## config.mk

```make
export PLATFORM = asap7
export DESIGN_NAME = vga_timing_gen
export DESIGN_NICKNAME = d
export VERILOG_FILES = /design/src/rtl/vga_pkg.sv /design/src/rtl/vga_timing_gen_sig_delay.sv /design/src/rtl/vga_timing_gen.sv
export SDC_FILE = /design/constraint.sdc
export NUM_CORES = 1
export LEC_CHECK = 0
export ABC_AREA = 0
export BUFFER_PORTS_ARGS = -buffer_cell BUFx4_ASAP7_75t_R
export CORE_ASPECT_RATIO = 1.2
export CORE_MARGIN = 1
export CORE_UTILIZATION = 53
export CORNER = TC
export DETAILED_ROUTE_END_ITERATION = 6
export PLACE_DENSITY = 0.77
export SETUP_SLACK_MARGIN = 50.0
export SYNTH_ARGS = -nofsm -noshare
export SYNTH_HDL_FRONTEND = slang
export SYNTH_SLANG_ARGS = --single-unit
export TNS_END_PERCENT = 1
```

## constraint.sdc

```tcl
# times in ps, capacitances in fF
create_clock -name clk -period 310 [get_ports clk]
set_clock_uncertainty 20 [all_clocks]
set_input_delay 62 -clock clk [delete_from_list [all_inputs] [get_ports clk]]
set_output_delay 62 -clock clk [all_outputs]
set_load 5 [all_outputs]
```

## src/rtl/vga_pkg.sv

```systemverilog
// vga_pkg: default 640x480@60 timing, coordinate width and sync polarity shared by
// the timing generator, renderers and compositor.
package vga_pkg;

    localparam int CW = 10;
    localparam int COORD_RANGE = 1 << CW;

    localparam int H_ACTIVE_DEF = 640;
    localparam int H_FP_DEF     = 16;
    localparam int H_SYNC_DEF   = 96;
    localparam int H_BP_DEF     = 48;
    localparam int V_ACTIVE_DEF = 480;
    localparam int V_FP_DEF     = 10;
    localparam int V_SYNC_DEF   = 2;
    localparam int V_BP_DEF     = 33;

    localparam int H_TOTAL_DEF = H_ACTIVE_DEF + H_FP_DEF + H_SYNC_DEF + H_BP_DEF;
    localparam int V_TOTAL_DEF = V_ACTIVE_DEF + V_FP_DEF + V_SYNC_DEF + V_BP_DEF;

    localparam logic SYNC_ACT_LOW  = 1'b0;
    localparam logic SYNC_ACT_HIGH = 1'b1;

    typedef struct packed {
        logic hsync;
        logic vsync;
        logic de;
    } sync_t;

    // Bounds are one bit wider than a coordinate so an end bound of 1024 stays representable
    function automatic logic in_span(input logic [CW:0] x, input logic [CW:0] lo,
                                     input logic [CW:0] hi);
        return (x >= lo) && (x < hi);
    endfunction

endpackage

```

## src/rtl/vga_timing_gen_sig_delay.sv

```systemverilog
// sig_delay: W-bit, DEPTH-stage shift register advancing on ce with async clear to CLR.
// DEPTH=0 is a wire, forced to CLR while reset is held.
module sig_delay #(
    parameter int           W     = 3,
    parameter int           DEPTH = 1,
    parameter logic [W-1:0] CLR   = '0
) (
    input  logic         clk,
    input  logic         rst,
    input  logic         ce,
    input  logic [W-1:0] i_d,
    output logic [W-1:0] o_q
);

    if (DEPTH == 0) begin : g_wire
        logic w_unused;
        assign w_unused = clk ^ ce;
        assign o_q = rst ? CLR : i_d;
    end else begin : g_sr
        logic [W-1:0] r_sr [DEPTH];
        always_ff @(posedge clk or posedge rst) begin
            if (rst) begin
                for (int i = 0; i < DEPTH; i++) r_sr[i] <= CLR;
            end else if (ce) begin
                r_sr[0] <= i_d;
                for (int i = 1; i < DEPTH; i++) r_sr[i] <= r_sr[i-1];
            end
        end
        assign o_q = r_sr[DEPTH-1];
    end

endmodule

```

## src/rtl/vga_timing_gen.sv

```systemverilog
// vga_timing_gen: VGA scan counters plus hsync/vsync/de strobes, delayed by PIPE_DLY
// pixel ticks to line up with renderer ROM outputs.
module vga_timing_gen
    import vga_pkg::*;
#(
    parameter int   H_ACTIVE = H_ACTIVE_DEF,
    parameter int   H_FP     = H_FP_DEF,
    parameter int   H_SYNC   = H_SYNC_DEF,
    parameter int   H_BP     = H_BP_DEF,
    parameter int   V_ACTIVE = V_ACTIVE_DEF,
    parameter int   V_FP     = V_FP_DEF,
    parameter int   V_SYNC   = V_SYNC_DEF,
    parameter int   V_BP     = V_BP_DEF,
    parameter logic SYNC_POL = SYNC_ACT_LOW,
    parameter int   PIPE_DLY = 1
) (
    input  logic          clk,
    input  logic          rst,
    input  logic          ce,
    output logic [CW-1:0] h_line,
    output logic [CW-1:0] v_line,
    output logic          hsync,
    output logic          vsync,
    output logic          de,
    output logic          frame_start
);

    localparam int H_TOTAL = H_ACTIVE + H_FP + H_SYNC + H_BP;
    localparam int V_TOTAL = V_ACTIVE + V_FP + V_SYNC + V_BP;

    localparam logic [CW-1:0] H_LAST = CW'(H_TOTAL - 1);
    localparam logic [CW-1:0] V_LAST = CW'(V_TOTAL - 1);
    localparam logic [CW:0]   HS_BEG = (CW+1)'(H_ACTIVE + H_FP);
    localparam logic [CW:0]   HS_END = (CW+1)'(H_ACTIVE + H_FP + H_SYNC);
    localparam logic [CW:0]   VS_BEG = (CW+1)'(V_ACTIVE + V_FP);
    localparam logic [CW:0]   VS_END = (CW+1)'(V_ACTIVE + V_FP + V_SYNC);
    localparam logic [CW:0]   H_VIS  = (CW+1)'(H_ACTIVE);
    localparam logic [CW:0]   V_VIS  = (CW+1)'(V_ACTIVE);

    localparam sync_t IDLE = '{hsync: ~SYNC_POL, vsync: ~SYNC_POL, de: 1'b0};

    if (H_TOTAL > COORD_RANGE || V_TOTAL > COORD_RANGE) begin : g_bad_total
        $error("vga_timing_gen: H_TOTAL/V_TOTAL exceed the 10-bit coordinate range");
    end
    if (PIPE_DLY < 0 || PIPE_DLY > 7) begin : g_bad_dly
        $error("vga_timing_gen: PIPE_DLY must be within 0..7");
    end

    logic [CW-1:0] r_h;
    logic [CW-1:0] r_v;
    logic          r_fs;
    logic          w_h_wrap;
    logic          w_v_wrap;
    sync_t         w_raw;
    sync_t         w_dly;

    assign w_h_wrap = (r_h == H_LAST);
    assign w_v_wrap = (r_v == V_LAST);

    // frame_start is set by the edge that leaves the last pixel, so it reads 1 at (0,0)
    always_ff @(posedge clk or posedge rst) begin
        if (rst) begin
            r_h  <= '0;
            r_v  <= '0;
            r_fs <= 1'b0;
        end else if (ce) begin
            r_h  <= w_h_wrap ? '0 : r_h + 1'b1;
            r_v  <= w_h_wrap ? (w_v_wrap ? '0 : r_v + 1'b1) : r_v;
            r_fs <= w_h_wrap && w_v_wrap;
        end
    end

    always_comb begin
        w_raw.hsync = in_span({1'b0, r_h}, HS_BEG, HS_END) ? SYNC_POL : ~SYNC_POL;
        w_raw.vsync = in_span({1'b0, r_v}, VS_BEG, VS_END) ? SYNC_POL : ~SYNC_POL;
        w_raw.de    = ({1'b0, r_h} < H_VIS) && ({1'b0, r_v} < V_VIS);
    end

    sig_delay #(
        .W    (3),
        .DEPTH(PIPE_DLY),
        .CLR  (IDLE)
    ) u_dly (
        .clk(clk),
        .rst(rst),
        .ce (ce),
        .i_d(w_raw),
        .o_q(w_dly)
    );

    assign h_line      = r_h;
    assign v_line      = r_v;
    assign hsync       = w_dly.hsync;
    assign vsync       = w_dly.vsync;
    assign de          = w_dly.de;
    assign frame_start = r_fs;

endmodule

```

==> summary.txt, run 1 <==
Route
  – # DRC: 0
  – Final WL: 429 um
  – DR vias: 1,611
  – Post-DRT Antenna Nets: 0
  – Via density: 6.08
  – 1st-iter DRT viols: 24
  – Routed length per placed instance: approximately 1.6 um
  – Drt pass-1 iters: 2

Final layout
  – Fin nets: 222
  – Share of layout cells above drive strength 1: 42.9%
  – Fin util: roughly 78%
  – Fillers: 200
  – Area growth from synthesis to layout: 40.1%
  – Layout Cell Area excl Fill: roughly 28 um^2
  – Seq. cell area: around 9 um^2
  – Ant. Diodes: 0
  – Multi-input logic area: 9.39 um^2

Placement
  – Dpl cell area: roughly 25 um^2
  – RePlAce Congestion: 0.525
  – Port bufs: 26
  – Dpl hpwl: 311 um

Timing
  – Final Hold Viols: 0
  – Slew Viols, Final: 0
  – Worst slew pin tran: 134 ps
  – Setup TNS: 0 ps
  – RSZ-0062 raised after global routing: yes
  – Max Fclk: 3730 MHz
  – Final Cycle Share: 86.5%
  – Tmin final: 268 ps
  – Slew headroom: 58.1%
  – Final setup vio count: 0

Floorplanning
  – Number of I/O pins: 27
  – Num rows: 24
  – Die area: 66.5 um^2
  – Initial Util: 55.5%
  – Core area: 36.0 um^2
  – Die Y-Extent: 8.73 um
  – Die W: 7.61 um

Min path
  – Hold crit path type: in -> reg
  – Hold path start: ce
  – Hold Path Cell Cnt: 3

Synth
  – YS warnings: 1
  – Register area share after synthesis: around 45%
  – Largest family of logic cells by synthesized area: simple AND/OR/NAND/NOR gates
  – Post-synthesis compound-gate area fraction: 9.40%
  – Adder-cell share of the synthesized area: 0%
  – Synth Flop Type: DFFASRHQNx1
  – Area share of the largest cell type after synthesis: 45.4%
  – Cell taking the most area after synthesis: DFFASRHQNx1
  – Mean Syn Cell Area: 0.145 um^2
  – XOR/XNOR share of the synthesized area: 9.91%
  – Ys async rst share: 100%
  – Cell Area, Synth: 20.0 um^2
  – Top cells by area, synth: DFFASRHQNx1 (45%), XNOR2x2 (6.4%), OR4x1 (6.1%)
  – Synth top cells by count: DFFASRHQNx1 (24), INVx1 (24), OR4x1 (12)
  – Simple-gate share of the synthesized area: 25.9%
  – Mapped Cells: 138
  – Number of distinct library cells after synthesis: 30
  – Synth Register Bits: 24

Worst setup path
  – Crit-path most repeated cell: BUFx3
  – Worst r2r path cells: 6
  – CP Capture Type: register
  – Crit path depth: 6
  – CP cell instances: BUFx3, BUFx3, NOR2x1, AND4x2, AO31x2, AND3x2
  – Max FO, Critical Path: 8
  – WP data required: 323 ps
  – Setup Crit Path Kind: reg -> reg
  – Crit Reg-Reg Startpoint: h_line[4]$_DFFE_PP0P_
  – Top Family by Delay on Critical Path: simple AND/OR/NAND/NOR gates
  – Slowest cell on the critical path: DFFASRHQNx1
  – WP buf/inv: 2
  – Worst EP arrival: between 200 and 300 ps
  – Max incr delay on CP: 67 ps
  – Setup crit start: h_line[4]$_DFFE_PP0P_
  – Startpoint Class: register

Status
  – Run status: finished, final reports clean

GRT
  – All-Layer GR Usage: 8.03%
  – First-pass GRT wire length: 695 um
  – Vias in the first global route: between 1,000 and 1,500
  – Overflow after GRT: 0
  – Largest net degree at the start of global routing: 16

Clock tree
  – CTS buffer count: 3
  – CTS root buffer: BUFx2
  – # H-tree levels: 1
  – Max Buffers Root-to-Sink: 2
  – Sink Count: 24
  – CTS clk-pin slew, worst paths: 38 ps
  – CTS tree: done
  – Worst-Skew Late Latency: 48 ps

Flow run
  – Max-cap violations: 0

Power and ir drop
  – Worst vdd ir: 4.37 mV
  – Cell area power density: 13,200 nW/um^2
  – Leak: 23.2 nW
-- flip-flops by register name, summed over array words and instances (netlist names) --
name and count:
v_line 10, u_dly.o_q 3, frame_start 1, h_line 10
-- worst register-to-register path, delay by kind of cell (launching register included) --
kind                   cells  stage delay, ps
AOI/OAI and AO/OA          1              30
buffers and inverters      2              44
DFF                        1              67
and+or+nand+nor            3              92
-- power by group --
part           switching [mW]  internal, mW  total (mW)
clock network          0.0262        0.0102      0.0363
logic                   0.107         0.101       0.208
registers              0.0203         0.105       0.126
total                   0.154         0.217       0.370
-- logic make-up after synthesis --
| group | after synthesis |
|---|---|
| XOR/XNOR | 12 |
| flip-flops | 24 |
| other | 1 |
| AO/OA/AOI/OAI | 16 |
| buffers and inverters | 33 |
| AND/OR/NAND/NOR | 52 |
-- per-stage QoR --
| stage | worst slack, ps | hold slack (ps) | power [mW] | std cells |
|---|---|---|---|---|
| floorplan | 32.7 | 35.2 | 0.244 | 161 |
| global placement | 15.4 | 38.4 | 0.302 | 238 |
| detailed placement | 14.3 | 38.0 | 0.304 | 238 |
| CTS | 39.7 | 16.4 | 0.360 | 257 |
| global route | 36.0 | 15.6 | 0.381 | 265 |
| finish | 41.7 | 17.1 | 0.370 | 265 |
-- metal layers --
metal	GRT usage, %	wire, um
M3	17.6	236
M6	0	0
M2	16.6	134
M7	0	0
M4	2.47	46
M5	2.23	11
-- layout by cell type (no fill, tap or decap), types with 3 or more instances in the layout --
| cell type | instances |
|---|---|
| OR3x1 | 5 |
| BUFx4 | 22 |
| INVx2 | 4 |
| XNOR2x2 | 8 |
| INVx1 | 20 |
| OA21x2 | 3 |
| BUFx3 | 31 |
| BUFx2 | 3 |
| DFFASRHQNx1 | 24 |
| AO21x1 | 6 |
| AND4x1 | 4 |
| TIEHIx1 | 24 |
| NOR2x1 | 6 |
| INVx3 | 3 |
| OR2x2 | 3 |
| AND3x1 | 7 |
| OR4x1 | 12 |
| XNOR2x1 | 4 |
| OR5x1 | 4 |
-- final timing paths --
kind | slack [ps] | to
worst max register to register | 42 | v_line[3]$_DFFE_PP0P_
worst min-delay path | 17 | u_dly.o_q[2]$_DFFE_PP1P_
worst min register to register | 36 | u_dly.o_q[2]$_DFFE_PP1P_
max in group asynchronous | 166 | v_line[3]$_DFFE_PP0P_
min in group asynchronous | 24 | h_line[2]$_DFFE_PP0P_
worst max-delay path | 42 | v_line[3]$_DFFE_PP0P_
-- what timing repair did --
action	in CTS	in global routing
gates resized for setup	8	7
setup buffers	15	8
endpoints found under the hold margin	0	0
pin swaps	5	2
setup endpoints to repair	28	33
cloned	1	0
hold buffers	0	0
-- area by class of cell --
cell class,count,area share [%]
multi-input combinational,81,33.5
sequential,24,32.4
timing repair buffer,57,19.5
inverter,28,5.04
tap,48,4.99
tie,24,3.74
clock buffer,3,0.780
(Power assumes the default switching activity.)
==> run 2: changes to the inputs <==
--- a/config.mk
+++ b/config.mk
@@ -11,6 +11,7 @@
 export CORE_MARGIN = 1
 export CORE_UTILIZATION = 53
 export CORNER = TC
+export CTS_BUF_LIST = BUFx8_ASAP7_75t_R
 export DETAILED_ROUTE_END_ITERATION = 6
 export PLACE_DENSITY = 0.77
 export SETUP_SLACK_MARGIN = 50.0
==> run 2 against run 1 <==
Against the previous run: fmax is 0.18% higher; non-clock buffer count is 14 lower; die area stayed put; count of clock-buffer cells in the layout stayed put; global-route usage is 0.63 points lower; critical path type unchanged; utilization is 3.4 points lower; critical path depth is 1 lower; largest cell class unchanged; worst setup slack better by 0.47 ps; total power is 2.5% higher; final cell count is 5.3% lower; combinational power is 7% lower.
==> summary.txt, run 2 (same netlist as run 1, synthesis figures left out) <==
Floorplanning
  – Num rows: 24 (unchanged)
  – Die Y-Extent: 8.73 um (unchanged)
  – Initial Util: 55.5% (unchanged)
  – Core area: 36.0 um^2 (unchanged)
  – Die area: 66.5 um^2 (unchanged)
  – Number of I/O pins: 27 (unchanged)
  – Die W: 7.61 um (unchanged)

Worst setup path
  – Setup Crit Path Kind: reg -> reg
  – Startpoint Class: register
  – CP Capture Type: register
  – Max FO, Critical Path: 6 (-2)
  – Worst r2r path cells: 5 (-1)
  – WP data required: 319 ps (-5 ps)
  – Worst EP arrival: 276 ps (-5 ps)

Clock tree
  – Worst-Skew Late Latency: 45 ps (-3 ps)
  – CTS clk-pin slew, worst paths: 17 ps (-22 ps)
  – Sink Count: 24 (unchanged)
  – CTS buffer count: 3 (unchanged)
  – CTS tree: done
  – CTS root buffer: BUFx8
  – # H-tree levels: 1 (unchanged)
  – Post-cts hold buffer count: 0 (unchanged)
  – Max Buffers Root-to-Sink: 2 (unchanged)

Power and ir drop
  – Design Power: 379 uW (+2.5%)
  – Leak: 21.2 nW (-8.6%)
  – Cell area power density: 14,100 nW/um^2 (+7.1%)
  – Worst vdd ir: 5.20 mV (+19%)

Final layout
  – Area growth from synthesis to layout: 34.1%
  – Fin nets: 208 (-6.3%)
  – Share of layout cells above drive strength 1: 36.9% (-5.9 points)
  – Ant. Diodes: 0 (unchanged)
  – Commonest non-fill, non-tap cell in the layout: BUFx4
  – Commonest cells after routing, fill and taps aside: BUFx4 (26), DFFASRHQNx1 (24), TIEHIx1 (24)

Route
  – Via density: 6.17 (+1.5%)
  – Post-DRT Antenna Nets: 0 (unchanged)
  – Drt pass-1 iters: 2 (unchanged)
  – Final WL: 407 um (-5.1%)
  – DR vias: 1,549 (-3.8%)
  – # DRC: 0 (unchanged)
  – 1st-iter DRT viols: 50 (+110%)
  – Routed length per placed instance: 1.62 um (+0.16%)

Timing
  – Slew headroom: 58.6% (+0.56 points)
  – Max Fclk: 3730 MHz (+0.18%)
  – Setup TNS: 0 ps (unchanged)
  – Final Cycle Share: 86.4% (-0.15 points)
  – Worst slew pin tran: 132 ps (-1.78 ps)
  – Tmin final: 268 ps (-0.470 ps)
  – Final setup margin: 42.2 ps (+0.470 ps)
  – Slew Viols, Final: 0 (unchanged)
  – WHS: 26.1 ps (+8.98 ps)
  – Final Hold Viols: 0 (unchanged)
  – Final setup vio count: 0 (unchanged)
  – RSZ-0062 raised after global routing: yes

Placement
  – RePlAce Congestion: 0.525 (unchanged)
  – Post-place setup slack: 14.3 ps (unchanged)
  – Port bufs: 26 (unchanged)
  – Dpl hpwl: 311 um (unchanged)

Status
  – Run status: finished, final reports clean

GRT
  – M2 usage: 15.5% (-1.2 points)
  – Largest net degree at the start of global routing: 16 (unchanged)
  – Routing usage on M3: 16.1% (-1.4 points)
  – GR peak layer: M3
  – All-Layer GR Usage: 7.40% (-0.63 points)
  – Overflow after GRT: 0 (unchanged)
  – Vias in the first global route: 1,389 (-6.1%)
  – First-pass GRT wire length: 641 um (-7.8%)
  – M4 Track Usage GR: 2.47% (unchanged)

Min path
  – Hold Path Cell Cnt: 3 (unchanged)
  – Hold crit path type: in -> reg

Flow run
  – Max-cap violations: 0 (unchanged)
run 2: changes by cell type in the layout (fill, tap and decap cells not counted), moves of 2 or more:
cell    previous run  this run
BUFx3             31        16
BUFx4             22        26
BUFx2              3         0
BUFx8              0         3
INVx1             20        23
BUFx4f             2         0
INVx2              4         2
run 2: area by class of cell:
type	instances	area, um^2
multi-input combinational	81	9.21
fill	196	9.20
sequential	24	9.10
timing repair buffer	43	4.20
tap	48	1.40
inverter	28	1.36
tie	24	1.05
clock buffer	3	0.525
run 2: worst paths after layout:
check,start,end,slack (ps)
setup / recovery,h_line[3]$_DFFE_PP0P_,v_line[0]$_DFFE_PP0P_,42
hold / removal,ce,u_dly.o_q[2]$_DFFE_PP1P_,26
setup reg to reg,h_line[3]$_DFFE_PP0P_,v_line[0]$_DFFE_PP0P_,42
hold reg to reg,u_dly.o_q[2]$_DFFE_PP1P_,u_dly.o_q[2]$_DFFE_PP1P_,38
max in group asynchronous,rst,v_line[3]$_DFFE_PP0P_,161
min in group asynchronous,rst,h_line[2]$_DFFE_PP0P_,32
run 2: where the power goes:
part | switching [mW] | internal, mW | leakage [nW]
Sequential | 0.0205 | 0.106 | 4.27
Combinational | 0.101 | 0.0919 | 16.2
Clock | 0.0270 | 0.0331 | 0.716
run 2: routing by layer:
| metal | share of wire (%) | wire (um) |
|---|---|---|
| M4 | 11 | 43 |
| M6 | 0 | 0 |
| M7 | 0 | 0 |
| M3 | 56 | 227 |
| M5 | 2.2 | 9 |
| M2 | 31 | 126 |
run 2: per-stage QoR:
| stage | util [%] | instance area, um^2 | instances |
|---|---|---|---|
| final | 74.5 | 26.8 | 251 |
| after global routing | 74.5 | 26.8 | 251 |
| after CTS | 71.9 | 25.9 | 242 |
| after detailed placement | 70.2 | 25.3 | 238 |
| after global placement | 70.2 | 25.3 | 238 |
| after floorplan | - | 21.1 | 161 |
run 2: timing repair:
| action | in CTS | in global routing |
|---|---|---|
| hold endpoints to repair | 0 | 0 |
| setup buffers | 1 | 8 |
| resized for setup | 0 | 4 |
| setup endpoints to repair | 18 | 24 |
| gates cloned | 0 | 1 |
| pin swaps | 0 | 6 |
run 2: critical path, stage by stage (launching register included):
cell and delay (ps):
DFFASRHQNx1 63, OR2x2 27, OR5x2 67, BUFx6f 26
OR4x1 35, NAND2x1 12
==> run 3: changes to the inputs <==
--- a/config.mk
+++ b/config.mk
@@ -13,7 +13,7 @@
 export CORNER = TC
 export CTS_BUF_LIST = BUFx8_ASAP7_75t_R
 export DETAILED_ROUTE_END_ITERATION = 6
-export PLACE_DENSITY = 0.77
+export PLACE_DENSITY = 0.76
 export SETUP_SLACK_MARGIN = 50.0
 export SYNTH_ARGS = -nofsm -noshare
 export SYNTH_HDL_FRONTEND = slang
==> run 3 against run 2 <==
Against the previous run: total power increased by 0.99%; hold slack improved by 0.94 ps; largest power group unchanged; fmax decreased by 1.1%; combinational power decreased by 5%.
==> summary.txt, run 3 (same netlist as run 1, synthesis figures left out) <==
Worst setup path
  – CP Capture Type: register
  – Slowest cell on the critical path: DFFASRHQNx1
  – Max incr delay on CP: 76 ps (+10 ps)
  – Worst EP arrival: 278 ps (+2 ps)
  – Top Family by Delay on Critical Path: simple AND/OR/NAND/NOR gates
  – Startpoint Class: register
  – Max FO, Critical Path: 6 (unchanged)
  – WP buf/inv: 1 (unchanged)
  – CP cell instances: OR5x1, BUFx3, OR4x1, NAND2x1
  – Setup Crit Path Kind: reg -> reg
  – WP data required: 317 ps (about the same)

Final layout
  – Commonest non-fill, non-tap cell in the layout: BUFx4
  – Multi-input logic area: 9.07 um^2 (-1.6%)
  – Fin nets: 204 (-1.9%)
  – Share of layout cells above drive strength 1: 35.0% (-1.9 points)
  – Fillers: 203 (+3.6%)
  – Seq. cell area: 9.10 um^2 (unchanged)
  – Commonest cells after routing, fill and taps aside: BUFx4 (26), INVx1 (24), DFFASRHQNx1 (24), TIEHIx1 (24), BUFx3 (14)
  – Area growth from synthesis to layout: 32.6%
  – Fin cells: 248 (-1.2%)
  – Ant. Diodes: 0 (unchanged)

Clock tree
  – CTS tree: done
  – Sink Count: 24 (unchanged)
  – CTS clk-pin slew, worst paths: 17 ps (about the same)
  – CTS buffer count: 3 (unchanged)
  – Worst-Skew Late Latency: 45 ps (about the same)
  – # H-tree levels: 1 (unchanged)
  – Max Buffers Root-to-Sink: 2 (unchanged)
  – CTS root buffer: BUFx8

Placement
  – Post-place setup slack: 22.2 ps (+7.92 ps)
  – Dpl hpwl: 316 um (+1.4%)
  – Port bufs: 26 (unchanged)
  – Placed Cells: 240 (+0.84%)
  – RePlAce Congestion: 0.508 (-3.3%)

Timing
  – Final Cycle Share: 87.4% (+0.97 points)
  – Worst slew pin tran: 130 ps (-2.19 ps)
  – Final setup vio count: 0 (unchanged)
  – Setup TNS: 0 ps (unchanged)
  – Slew headroom: 59.3% (+0.69 points)
  – Max Fclk: 3690 MHz (-1.1%)
  – Final setup margin: 39.2 ps (-3.02 ps)
  – RSZ-0062 raised after global routing: yes
  – Slew Viols, Final: 0 (unchanged)
  – Tmin final: 271 ps (+3.02 ps)
  – Final Hold Viols: 0 (unchanged)

Route
  – Drt pass-1 iters: 4 (+2)
  – Routed length per placed instance: 1.60 um (-1.5%)
  – 1st-iter DRT viols: 73 (+46%)
  – # DRC: 0 (unchanged)
  – Post-DRT Antenna Nets: 0 (unchanged)
  – Via density: 6.04 (-2.1%)
  – DR vias: 1,498 (-3.3%)
  – Final WL: 396 um (-2.7%)

Floorplanning
  – Initial Util: 55.5% (unchanged)
  – Die Y-Extent: 8.73 um (unchanged)
  – Num rows: 24 (unchanged)
  – Die W: 7.61 um (unchanged)
  – Core area: 36.0 um^2 (unchanged)
  – Number of I/O pins: 27 (unchanged)
  – Die area: 66.5 um^2 (unchanged)

GRT
  – Largest net degree at the start of global routing: 16 (unchanged)
  – First-pass GRT wire length: 648 um (+1.1%)
  – Vias in the first global route: 1,391 (+0.14%)
  – All-Layer GR Usage: 7.50% (+0.10 points)
  – Overflow after GRT: 0 (unchanged)

Power and ir drop
  – Leak: 20.6 nW (-3.2%)
  – Worst vdd ir: 4.78 mV (-7.9%)
  – Cell area power density: 14,400 nW/um^2 (+2.2%)

Flow run
  – Max-cap violations: 0 (unchanged)

Status
  – Run status: finished, final reports clean

Min path
  – Hold crit path type: in -> reg
==> run 3: cell types whose count changed in the layout (fill, tap and decap cells not counted), sizes merged <==
cell	change
BUF	-2
OR5	-1
==> run 3: area by class of cell <==
type	count	share of cell area, %
multi-input combinational	80	34.2
sequential	24	34.3
tie	24	3.96
inverter	28	5.05
clock buffer	4	2.64
timing repair buffer	40	14.6
tap	48	5.27
==> run 3: report_power, final <==
group | leakage, nW | internal, mW | switching, mW
registers | 4.27 | 0.106 | 0.0208
logic | 15.3 | 0.0888 | 0.0957
clock network | 0.955 | 0.0438 | 0.0279
total | 20.6 | 0.239 | 0.144
==> run 3: worst paths after layout <==
path / start / endpoint / slack (ps) / cells after the start
hold reg to reg: u_dly.o_q[2]$_DFFE_PP1P_ / u_dly.o_q[2]$_DFFE_PP1P_ / 41 / 1
setup reg to reg: h_line[2]$_DFFE_PP0P_ / v_line[0]$_DFFE_PP0P_ / 39 / 4
hold / removal: ce / u_dly.o_q[2]$_DFFE_PP1P_ / 27 / 3
min in group asynchronous: rst / h_line[2]$_DFFE_PP0P_ / 32 / 2
setup / recovery: h_line[2]$_DFFE_PP0P_ / v_line[0]$_DFFE_PP0P_ / 39 / 4
max in group asynchronous: rst / v_line[0]$_DFFE_PP0P_ / 161 / 3
==> run 3: tightest hold or removal path, stage by stage <==
cell     delay, ps
BUFx4           24
INVx4           10
AOI21x1         10
==> run 3: repair_timing <==
item | in CTS | in global routing
pin swaps | 0 | 1
cloned | 0 | 0
endpoints found under the setup margin | 19 | 23
hold buffers | 0 | 0
setup buffers | 1 | 3
resized for setup | 0 | 1
==> run 3: through the flow <==
stage	hold slack [ps]	utilization, %	area (um^2)	total power, mW
after floorplan	35.2	-	21.1	0.244
after global placement	39.5	70.7	25.5	0.303
after detailed placement	42.1	70.7	25.5	0.304
after CTS	26.2	72.9	26.3	0.376
after global routing	27.2	73.6	26.5	0.394
final	27.0	73.6	26.5	0.383
==> run 3: layer usage <==
layer	track usage, %	routed length [um]	up-vias
M5	2.54	14	0
M6	0	0	0
M2	15.7	125	803
M3	16.3	217	106
M7	0	0	-
M4	1.86	39	20
M1	-	-	569
